==> src/rtl/ucsbece154b_pkg.sv <==
// Shared types and constants for the instruction prefetch stage.
package ucsbece154b_pkg;

    localparam int unsigned INSTR_BYTES = 4;

    typedef enum logic {
        S_RUN,
        S_DRAIN
    } prefetch_state_e;

    // Layout of one FIFO entry as produced with the default 32-bit widths.
    typedef struct packed {
        logic        epoch;
        logic [31:0] pc;
        logic [31:0] instr;
    } fetch_entry_t;

endpackage

==> src/rtl/ucsbece154b_prefetch.sv <==
// Instruction prefetch: issues sequential fetches, tags responses with
// {epoch, pc} and pushes them into the downstream FIFO. Credits bound the
// number of words that can be in flight or buffered to the FIFO depth.
module ucsbece154b_prefetch
    import ucsbece154b_pkg::*;
#(
    parameter int unsigned           ADDR_WIDTH      = 32,
    parameter int unsigned           DATA_WIDTH      = 32,
    parameter int unsigned           NR_ENTRIES      = 4,
    parameter int unsigned           MAX_OUTSTANDING = 2,
    parameter logic [ADDR_WIDTH-1:0] RESET_PC        = '0
) (
    input  logic                             clk,
    input  logic                             rst,
    input  logic                             flush_i,
    input  logic [ADDR_WIDTH-1:0]            flush_pc_i,
    output logic                             mem_req_o,
    output logic [ADDR_WIDTH-1:0]            mem_addr_o,
    input  logic                             mem_gnt_i,
    input  logic                             mem_rvalid_i,
    input  logic [DATA_WIDTH-1:0]            mem_rdata_i,
    output logic                             fifo_push_o,
    output logic [ADDR_WIDTH+DATA_WIDTH:0]   fifo_data_o,
    input  logic                             fifo_pop_i
);

    localparam int unsigned CW = $clog2(NR_ENTRIES + 1);
    localparam int unsigned OW = $clog2(MAX_OUTSTANDING + 1);

    prefetch_state_e       state_q, state_d;
    logic [ADDR_WIDTH-1:0] pc_q, pc_d;
    logic [ADDR_WIDTH-1:0] rsp_pc_q, rsp_pc_d;
    logic [CW-1:0]         credit_q, credit_d;
    logic [OW-1:0]         outst_q, outst_d;
    logic [OW-1:0]         kill_cnt_q, kill_cnt_d;
    logic                  epoch_q, epoch_d;

    logic req;
    logic gnt;
    logic drop;
    logic push;

    // Next-state, request/push generation and credit/outstanding accounting.
    always_comb begin
        state_d    = state_q;
        pc_d       = pc_q;
        rsp_pc_d   = rsp_pc_q;
        credit_d   = credit_q;
        outst_d    = outst_q;
        kill_cnt_d = kill_cnt_q;
        epoch_d    = epoch_q;

        req  = !rst && (state_q == S_RUN) && !flush_i &&
               (credit_q != '0) && (outst_q < OW'(MAX_OUTSTANDING));
        gnt  = req && mem_gnt_i;
        // A response is discarded if it belongs to a killed request or
        // arrives in the same cycle as a redirect.
        drop = mem_rvalid_i && (flush_i || (kill_cnt_q != '0));
        push = !rst && mem_rvalid_i && !drop;

        credit_d = credit_q - CW'(gnt) + CW'(drop) + CW'(fifo_pop_i);
        outst_d  = outst_q + OW'(gnt) - OW'(mem_rvalid_i);

        if (gnt)  pc_d     = pc_q + ADDR_WIDTH'(INSTR_BYTES);
        if (push) rsp_pc_d = rsp_pc_q + ADDR_WIDTH'(INSTR_BYTES);

        if (flush_i) begin
            pc_d       = flush_pc_i;
            rsp_pc_d   = flush_pc_i;
            epoch_d    = ~epoch_q;
            kill_cnt_d = outst_q - OW'(mem_rvalid_i);
            state_d    = (kill_cnt_d != '0) ? S_DRAIN : S_RUN;
        end else begin
            if (drop) kill_cnt_d = kill_cnt_q - OW'(1);
            if ((state_q == S_DRAIN) && (kill_cnt_d == '0)) state_d = S_RUN;
        end

        mem_req_o   = req;
        mem_addr_o  = pc_q;
        fifo_push_o = push;
        fifo_data_o = {epoch_q, rsp_pc_q, mem_rdata_i};
    end

    // State and bookkeeping registers with synchronous reset.
    always_ff @(posedge clk) begin
        if (rst) begin
            state_q    <= S_RUN;
            pc_q       <= RESET_PC;
            rsp_pc_q   <= RESET_PC;
            credit_q   <= CW'(NR_ENTRIES);
            outst_q    <= '0;
            kill_cnt_q <= '0;
            epoch_q    <= 1'b0;
        end else begin
            state_q    <= state_d;
            pc_q       <= pc_d;
            rsp_pc_q   <= rsp_pc_d;
            credit_q   <= credit_d;
            outst_q    <= outst_d;
            kill_cnt_q <= kill_cnt_d;
            epoch_q    <= epoch_d;
        end
    end

    // A response with nothing outstanding means the memory broke protocol.
    rvalid_without_request: assert property (
        @(posedge clk) disable iff (rst) mem_rvalid_i |-> (outst_q != '0)
    );

endmodule

==> config.mk <==
export PLATFORM = asap7
export DESIGN_NAME = ucsbece154b_prefetch
export DESIGN_NICKNAME = d
export VERILOG_FILES = /design/src/rtl/ucsbece154b_pkg.sv /design/src/rtl/ucsbece154b_prefetch.sv
export SDC_FILE = /design/constraint.sdc
export NUM_CORES = 1
export LEC_CHECK = 0
export BUFFER_PORTS_ARGS = -buffer_cell BUFx4_ASAP7_75t_R
export CAP_MARGIN = 5
export CORE_UTILIZATION = 29
export CORNER = BC
export CTS_CLUSTER_DIAMETER = 40
export DETAILED_ROUTE_END_ITERATION = 10
export GPL_ROUTABILITY_DRIVEN = 0
export GPL_TIMING_DRIVEN = 0
export HOLD_SLACK_MARGIN = 6.0
export PLACE_DENSITY_LB_ADDON = 0.08
export SLEW_MARGIN = 20
export SYNTH_ARGS = -nofsm -noshare
export SYNTH_HDL_FRONTEND = slang
export SYNTH_SLANG_ARGS = --single-unit
==> constraint.sdc <==
# times in ps, capacitances in fF
create_clock -name clk -period 360 [get_ports clk]
set_input_delay 18 -clock clk [delete_from_list [all_inputs] [get_ports clk]]
set_output_delay 18 -clock clk [all_outputs]
set_load 2 [all_outputs]
==> impl_metrics.yaml, run 1 <==
placement:
  dpl-instance-area_um2: 86.1
  io_buffers: 134
  place_hpwl_um: 1740
route:
  wl_um: 2230
  wl_per_cell_um: 2.50
  drt_iter0_markers: 154
  ant_nets: 0
  wl_m4_um: 178
  num_vias: 6224
  m2_length_um: 945
  viasPerCell: 6.98
  m3_length_um: 1020
  firstDrtPassIters: 4
  drc: 0
cts:
  cts_tree: "built"
  cts.path.max_buffers: 2
  cts_resized: 0
  cts_buffers: 9
  clkTransAtPathRegs_ps: 18
  cts_hold_buf: 55
  clkLatencyLatePin_ps: 48
  cts.sinks: 71
  clockRootBuffer: "BUFx4"
  h-tree-depth: 3
  cts_setup_buffers: 0
pwr:
  cellLeakagePower_nw: 56.7
  total_power_mw: 0.917
  power.density_nw_per_um2: 9910
  ir_drop_mv: 2.41
floorplan:
  initial_core_util_pct: 29.7
  die_area_um2: 304
  ioPinCount: 169
  num_rows: 56
  fp.dieH_um: 17.4
  fp.dieW_um: 17.4
  coreArea_um2: 233
global_routing:
  grt_use_total_pct: 8.78
  grt_pass1_vias: 5961
  grt_pass1_wl_um: 3290
  grt_start_max_net_pins: 13
  grt-ovfl-total: 0
run:
  maxCapViolCount: 0
sta:
  slew_headroom_pct: 76.7
  fmax_ghz: 3.35
  finClkSkew_ps: 3.24
  finalSetupTns_ps: 0
  final.min_clock_period_ps: 298
  hold_viol_final: 0
  worst_pin_slew_ps: 74.6
  setup_viol: 0
  slew_violations: 0
  rsz0062_at_grt: "no"
  period_share_pct: 82.8
worst_setup_path:
  reg2regPathDepth: 9
  rrSetupSlack_ps: 62
  crit_path_end_kind: "flop"
  critical_path_required_ps: 399
  rr_startpoint: "credit_q[1]"
  crit_path_max_fanout: 10
  startpoint_type: "flop"
  critPathLaunch: "credit_q[1]"
  reg2reg_to: "credit_q[2]"
  worstPathArrival_ps: 337
  crit_end: "credit_q[2]"
  worstSetupPathType: "flop to flop"
finish:
  diodes: 0
  fin_area_um2: 92.5
  syn2layout_area_growth_pct: 33.8
  num-nets-final: 847
  drive_gt1_share_pct: 47.9
synth:
  synth_seq_cells: 71
  yosysUniqueCellTypes: 42
  synthesis.nets: 647
  synth_top_area_share_pct: 29.9
  yosys-top-cells-area: "DFFHQNx1, BUFx2, OR4x1, XNOR2x2, INVx1"
  synth.top_cells.by_count: "INVx1, DFFHQNx1, BUFx2"
  ys.flop_type: "DFFHQNx1"
  syn_inst: 575
  synth_most_common_cell: "INVx1"
  synth_top_area_cell: "DFFHQNx1"
  yosys_warnings: 1
  postSynthAreaPerCell_um2: 0.120
  syn_area_um2: 69.2
  synthArstFlopShare_pct: 0
  ys_seq_area_share_pct: 29.9
min_path:
  hp-class: "input pin to flop"
status:
  status: "finished clean"
worst max-delay path: stages (launching register included):
cell and delay (ps):
DFFHQNx1 52, AND3x1 25, OR4x1 41, BUFx2 36
XNOR2x2 29, FAx1 19, FAx1 22, XOR2x2 30
XNOR2x2 25, NAND2x1 7
cell usage in the layout (no fill, tap or decap), types with 17 or more instances in the layout:
| cell type | synthesis | routed |
|---|---|---|
| INVx1 | 75 | 75 |
| NOR2x1 | 20 | 20 |
| BUFx2 | 62 | 117 |
| OR3x1 | 28 | 28 |
| AOI21x1 | 17 | 17 |
| DFFHQNx1 | 71 | 71 |
| NAND2x1 | 29 | 29 |
| OR4x1 | 35 | 35 |
| AO21x1 | 21 | 21 |
| OA21x2 | 26 | 26 |
| AND2x2 | 22 | 22 |
| OAI21x1 | 26 | 26 |
| BUFx4 | 0 | 143 |
| XNOR2x2 | 22 | 22 |
per-stage QoR:
step	std cells	util, %	hold WS [ps]	setup slack (ps)
2_1_floorplan	575	-	20.2	86.3
3_3_place_gp	821	37.0	40.6	64.2
3_5_place_dp	821	37.0	40.7	62.5
4_1_cts	892	39.8	7.10	63.3
5_1_grt	892	39.8	7.92	55.4
6_report	892	39.8	9.29	61.9
cells by family after synthesis:
family	count (synthesis)	share of synthesized area [%]
AO/OA/AOI/OAI	143	24.7
XOR/XNOR	27	6.32
adder cells (fa/ha/maj)	2	0.590
buffers and inverters	144	12.3
flip-flops	71	29.9
AND/OR/NAND/NOR	188	26.1
flip-flops by register name, indices dropped and copies added (netlist names):
signal      count
rsp_pc_q       31
mem_addr_o     31
outst_q         2
epoch_q         1
state_q         1
kill_cnt_q      2
credit_q        3
area by class of cell:
cell class / instances / area (um2)
buffer: 68 / 5.16
clock buffer: 14 / 2.26
clock inverter: 2 / 0.146
fill: 1253 / 140
inverter: 76 / 3.34
multi-input combinational: 360 / 40.0
sequential: 71 / 20.7
tap: 112 / 3.27
timing repair buffer: 189 / 17.7
worst min-delay path by stage:
| stage | from | end | cells past startpoint |
|---|---|---|---|
| floorplan | flush_pc_i[19] | mem_addr_o[19] | 2 |
| detailed placement | flush_pc_i[27] | mem_addr_o[27] | 3 |
| global placement | flush_pc_i[15] | rsp_pc_q[15] | 2 |
| finish | flush_pc_i[13] | mem_addr_o[13] | 4 |
| global route | flush_pc_i[28] | mem_addr_o[28] | 4 |
| CTS | flush_pc_i[13] | rsp_pc_q[13] | 4 |
power by group:
group | internal [mW] | switching (mW) | total [mW]
Combinational | 0.147 | 0.121 | 0.268
Clock | 0.168 | 0.121 | 0.289
Sequential | 0.328 | 0.0318 | 0.360
Total | 0.643 | 0.274 | 0.917
per-layer routing:
| layer | GRT usage [%] | vias up | part of all wire (%) |
|---|---|---|---|
| M7 | 0 | - | 0 |
| M6 | 0 | 0 | 0 |
| M5 | 2.82 | 0 | 3.8 |
| M4 | 2.42 | 92 | 8.0 |
| M3 | 16.9 | 384 | 46 |
| M2 | 20.8 | 3370 | 42 |
| M1 | - | 2378 | - |
Power figures use the tool's default switching activity.
==> run 2: changes to the inputs <==
- ABC_AREA: not set -> 1
- clock period: 360 -> 290 ps (I/O delays scaled with it)
==> impl_metrics.yaml, run 2 <==
status:
  status: "finished clean"
worst_setup_path:
  worstPathArrival_ps: 296
  crit_path_max_fanout: 10
  critical_path_required_ps: 333
  worstSetupPathType: "flop to flop"
  crit_path_end_kind: "flop"
  startpoint_type: "flop"
run:
  maxCapViolCount: 0
min_path:
  hp-class: "input pin to flop"
finish:
  most-common-layout-cells: "BUFx4, BUFx2, INVx1"
  diodes: 0
  fillerInstances: 1388
  fin_area_um2: 102
  drive_gt1_share_pct: 40.9
  num-nets-final: 964
  syn2layout_area_growth_pct: 31.6
  layout_commonest_cell: "BUFx4"
  fin_cells: 1017
sta:
  worst_pin_slew_ps: 62.7
  setup_viol: 0
  hold_viol_final: 0
  finalSetupTns_ps: 0
  fmax_ghz: 3.95
  slew_violations: 0
  finClkSkew_ps: 2.82
  rsz0062_at_grt: "no"
  holdWs_ps: 9.31
  slew_headroom_pct: 80.4
  period_share_pct: 87.2
  final.min_clock_period_ps: 253
synth:
  yosys_warnings: 1
  ys.flop_type: "DFFHQNx1"
  synthArstFlopShare_pct: 0
  synthesis.nets: 756
  yosysUniqueCellTypes: 33
  ys_seq_area_share_pct: 26.8
  synth_seq_cells: 71
  synth_most_common_cell: "INVx1"
  yosys-top-cells-area: "DFFHQNx1, AOI21x1, NAND2x1, NOR2x1, AO21x1"
  synth.top_cells.by_count: "INVx1, NAND2x1, NOR2x1"
  syn_area_um2: 77.2
  syn_inst: 684
  postSynthAreaPerCell_um2: 0.113
  synth_top_area_cell: "DFFHQNx1"
  synth_top_area_share_pct: 26.8
cts:
  clkTransAtPathRegs_ps: 19
  cts.path.max_buffers: 2
  h-tree-depth: 3
  cts_tree: "built"
  clkLatencyLatePin_ps: 49
  cts_resized: 0
  cts.sinks: 71
  clockRootBuffer: "BUFx4"
  cts_buffers: 9
pwr:
  cellLeakagePower_nw: 60.1
  power.density_nw_per_um2: 11700
  ir_drop_mv: 3.83
floorplan:
  num_rows: 60
  coreArea_um2: 263
  die_area_um2: 336
  fp.dieW_um: 18.3
  initial_core_util_pct: 29.3
  ioPinCount: 169
  fp.dieH_um: 18.3
route:
  wl_per_cell_um: 2.38
  firstDrtPassIters: 4
  wl_um: 2420
  drc: 0
  viasPerCell: 6.56
  drt_iter0_markers: 77
  ant_nets: 0
  num_vias: 6674
global_routing:
  grt_start_max_net_pins: 13
  grt_pass1_vias: 6523
  grt_use_total_pct: 8.71
  grt_pass1_wl_um: 3630
  grt-ovfl-total: 0
placement:
  dpl-instance-area_um2: 94.4
  place_hpwl_um: 1900
  io_buffers: 134
  dpl.cell_count: 938
[run 2: cell count changes after synthesis, sizes merged, moves of 14 or more]
cell	delta
NOR2	+63
NAND2	+53
AOI21	+43
AO21	+29
OR3	-29
XNOR2	-24
INV	+22
OR4	-22
NAND3	+15
OR5	-14
[run 2: final timing paths]
path                                    start            end  slack [ps]  depth (start not counted)
worst min register to register  mem_addr_o[5]  mem_addr_o[5]          39                          1
worst min-delay path            flush_pc_i[3]  mem_addr_o[3]           9                          5
worst max-delay path              credit_q[1]    credit_q[2]          37                         10
worst max register to register    credit_q[1]    credit_q[2]          37                         10
[run 2: repair_timing]
action,in CTS,in global routing
setup buffers,0,0
endpoints found under the hold margin,58,0
hold buffers,63,0
[run 2: routing by layer]
| metal | vias up | wire [um] | track usage [%] |
|---|---|---|---|
| M7 | - | 0 | 0 |
| M2 | 3615 | 1010 | 20.0 |
| M4 | 99 | 160 | 2.75 |
| M5 | 0 | 90 | 2.53 |
| M1 | 2597 | - | - |
| M3 | 363 | 1160 | 17.2 |
| M6 | 0 | 0 | 0 |
[run 2: cell type report]
| cell class | instances | area, um2 | share of cell area [%] |
|---|---|---|---|
| clock inverter | 1 | 0.0729 | 0.0717 |
| buffer | 62 | 4.94 | 4.86 |
| tap | 120 | 3.50 | 3.44 |
| multi-input combinational | 453 | 47.2 | 46.4 |
| clock buffer | 15 | 2.58 | 2.54 |
| timing repair buffer | 197 | 18.3 | 18.0 |
| sequential | 71 | 20.7 | 20.4 |
| inverter | 98 | 4.39 | 4.32 |
[run 2: metrics by stage]
step	utilization [%]	worst slack (ps)	power, mW
5_1_grt	38.6	26.6	1.22
6_report	38.6	37.1	1.19
4_1_cts	38.6	37.5	1.20
3_5_place_dp	35.8	23.1	0.795
2_1_floorplan	-	49.9	0.684
3_3_place_gp	35.8	25.2	0.793
[run 2: where the power goes]
part	switching [mW]	leakage [nW]	internal, mW
Sequential	0.0364	11.5	0.410
Combinational	0.169	46.2	0.183
Clock	0.155	2.36	0.238
[run 2: worst max-delay path, cell delays in order (launching register included)]
cell	delay (ps)
DFFHQNx1	49
AND3x1	21
OR4x1	26
BUFx6f	18
BUFx3	26
XNOR2x2	28
FAx1	19
FAx1	20
INVx1	13
OAI21x1	11
AO21x1	14
[run 2: cells by family (layout without fill, tap and decap cells)]
kind of cell | Yosys count | in the layout | synth area share [%]
simple gates | 246 | 246 | 31.1
fa+ha+maj | 2 | 2 | 0.529
xor+xnor | 10 | 10 | 2.08
compound gates | 195 | 195 | 27.4
buf+inv | 160 | 373 | 12.1
flops | 71 | 71 | 26.8
==> run 3: changes to the inputs <==
- clock period: 290 -> 230 ps (I/O delays scaled with it)
==> impl_metrics.yaml, run 3 (synthesized netlist as in run 2, its figures left out) <==
global_routing:
  grt_pass1_vias: 6476
  grt_use_total_pct: 8.67
  use_m2_pct: 20.4
  grt_pass1_wl_um: 3630
  grt-busiest-layer: "M2"
  grt_start_max_net_pins: 13
  grt_util_m4_pct: 2.73
  grt-ovfl-total: 0
  use_m3_pct: 17.3
pwr:
  switching_share_pct: 29.1
  p_sw_mw: 0.456
  p_int_mw: 1.11
  clkPwrFrac_pct: 34.2
  power.density_nw_per_um2: 15000
  comb_power_share_pct: 30.2
  ir_drop_mv: 5.42
  seqPwrFrac_pct: 35.6
  cellLeakagePower_nw: 63.7
sta:
  setup_viol: 0
  slew_headroom_pct: 80.2
  finClkSkew_ps: 3.54
  holdWs_ps: 7.89
  period_share_pct: 99.0
  rsz0062_at_grt: "yes"
  hold_viol_final: 0
  slew_violations: 0
  worst_pin_slew_ps: 63.3
  final.min_clock_period_ps: 228
  fmax_ghz: 4.39
finish:
  syn2layout_area_growth_pct: 35.3
  layout_commonest_cell: "BUFx4"
  num-nets-final: 990
  diodes: 0
  final_util_pct: 39.7
  most-common-layout-cells: "BUFx4, BUFx2, INVx1"
  drive_gt1_share_pct: 42.9
  fin_cells: 1043
  fin_area_um2: 104
floorplan:
  num_rows: 60
  coreArea_um2: 263
  die_area_um2: 336
  fp.dieW_um: 18.3
  initial_core_util_pct: 29.3
  ioPinCount: 169
  fp.dieH_um: 18.3
route:
  wl_um: 2420
  ant_nets: 0
  wl_per_cell_um: 2.32
  drt_iter0_markers: 62
  firstDrtPassIters: 3
  viasPerCell: 6.42
  drc: 0
  num_vias: 6691
cts:
  clkLatencyLatePin_ps: 49
  cts_buffers: 9
  h-tree-depth: 3
  cts.path.max_buffers: 2
  clockRootBuffer: "BUFx4"
  cts_tree: "built"
  clkTransAtPathRegs_ps: 20
  cts.sinks: 71
placement:
  place_hpwl_um: 1910
  dpl.cell_count: 938
  io_buffers: 134
  dpl-instance-area_um2: 94.6
status:
  status: "finished clean"
worst_setup_path:
  cp_top_family: "simple AND/OR/NAND/NOR gates"
  crit_path_top_delay_cell: "DFFHQNx1"
  timing.critical_path.mode_cell: "FAx1"
  crit_path_end_kind: "flop"
  crit_path_max_fanout: 6
  rrSetupSlack_ps: 2
  startpoint_type: "flop"
  critPathBufInv: 3
  worstPathCellList: "AND3x1 -> OR4x1 -> BUFx6f -> BUFx12f -> XNOR2x2 -> FAx1 -> FAx1 -> INVx1 -> OAI21x1 -> AO21x1"
  critical_path_required_ps: 270
  max_stage_delay_ps: 41
  worstPathArrival_ps: 268
  worstSetupPathType: "flop to flop"
min_path:
  hp-class: "input pin to flop"
run:
  maxCapViolCount: 0
[run 3: cell count changes in the layout (fill, tap and decap cells not counted)]
cell      before  now
BUFx12         0    2
BUFx12f        1    2
BUFx2        116  125
BUFx3          5   20
BUFx4f         5    4
BUFx6f         1    2
DFFHQNx1      71   70
DFFHQNx2       0    1
INVx2          2    1
NAND2x1       79   77
NAND2x2        3    5
[run 3: timing repair]
item / CTS / global route
setup buffers: 3 / 14
resized for setup: 3 / 3
hold buffers: 71 / 1
pin swaps: 2 / 5
endpoints found under the setup margin: 5 / 10
endpoints found under the hold margin: 60 / 1
[run 3: layout make-up]
| type | instances | area (um2) |
|---|---|---|
| plain buffers | 62 | 5.18 |
| fillers | 1445 | 159 |
| clock buffers | 16 | 2.93 |
| well taps | 120 | 3.50 |
| inverters | 98 | 4.40 |
| multi-input cells | 453 | 47.3 |
| repair buffers | 223 | 20.4 |
| flip-flops and latches | 71 | 20.7 |
[run 3: metal layers]
metal	routed length [um]	vias up	share of wire [%]
M2	1050	3636	43
M6	0	0	0
M4	157	75	6.5
M3	1150	331	48
M7	0	-	0
M5	63	0	2.6
M1	-	2649	-
[run 3: worst min-delay path, delay by kind of cell]
kind	cells	cell delay, ps
AND/OR/NAND/NOR	1	9
AO/OA/AOI/OAI	2	21
buffers and inverters	2	28
[run 3: metrics by stage]
step                setup slack, ps  power [mW]  setup TNS [ps]
floorplan                      1.91       0.864               0
global placement              -26.9        1.00           -53.7
detailed placement            -26.9        1.00           -54.7
CTS                           0.934        1.57               0
global route                  -4.81        1.61           -5.63
finish                         2.37        1.57               0
[run 3: power groups by stage]
| stage | logic (mW) | clock network [mW] | registers (mW) |
|---|---|---|---|
| 2_1_floorplan | 0.291 | 0 | 0.574 |
| 3_3_place_gp | 0.424 | 0 | 0.579 |
| 3_5_place_dp | 0.425 | 0 | 0.580 |
| 4_1_cts | 0.464 | 0.543 | 0.560 |
| 5_1_grt | 0.496 | 0.554 | 0.562 |
| 6_report | 0.475 | 0.536 | 0.559 |
[run 3: path summary, 6_finish.rpt]
check                 startpoint             to  cells after the start
hold / removal    flush_pc_i[25]   rsp_pc_q[25]                      5
setup / recovery     credit_q[0]    credit_q[2]                     10
hold reg to reg    mem_addr_o[5]  mem_addr_o[5]                      1
setup reg to reg     credit_q[0]    credit_q[2]                     10
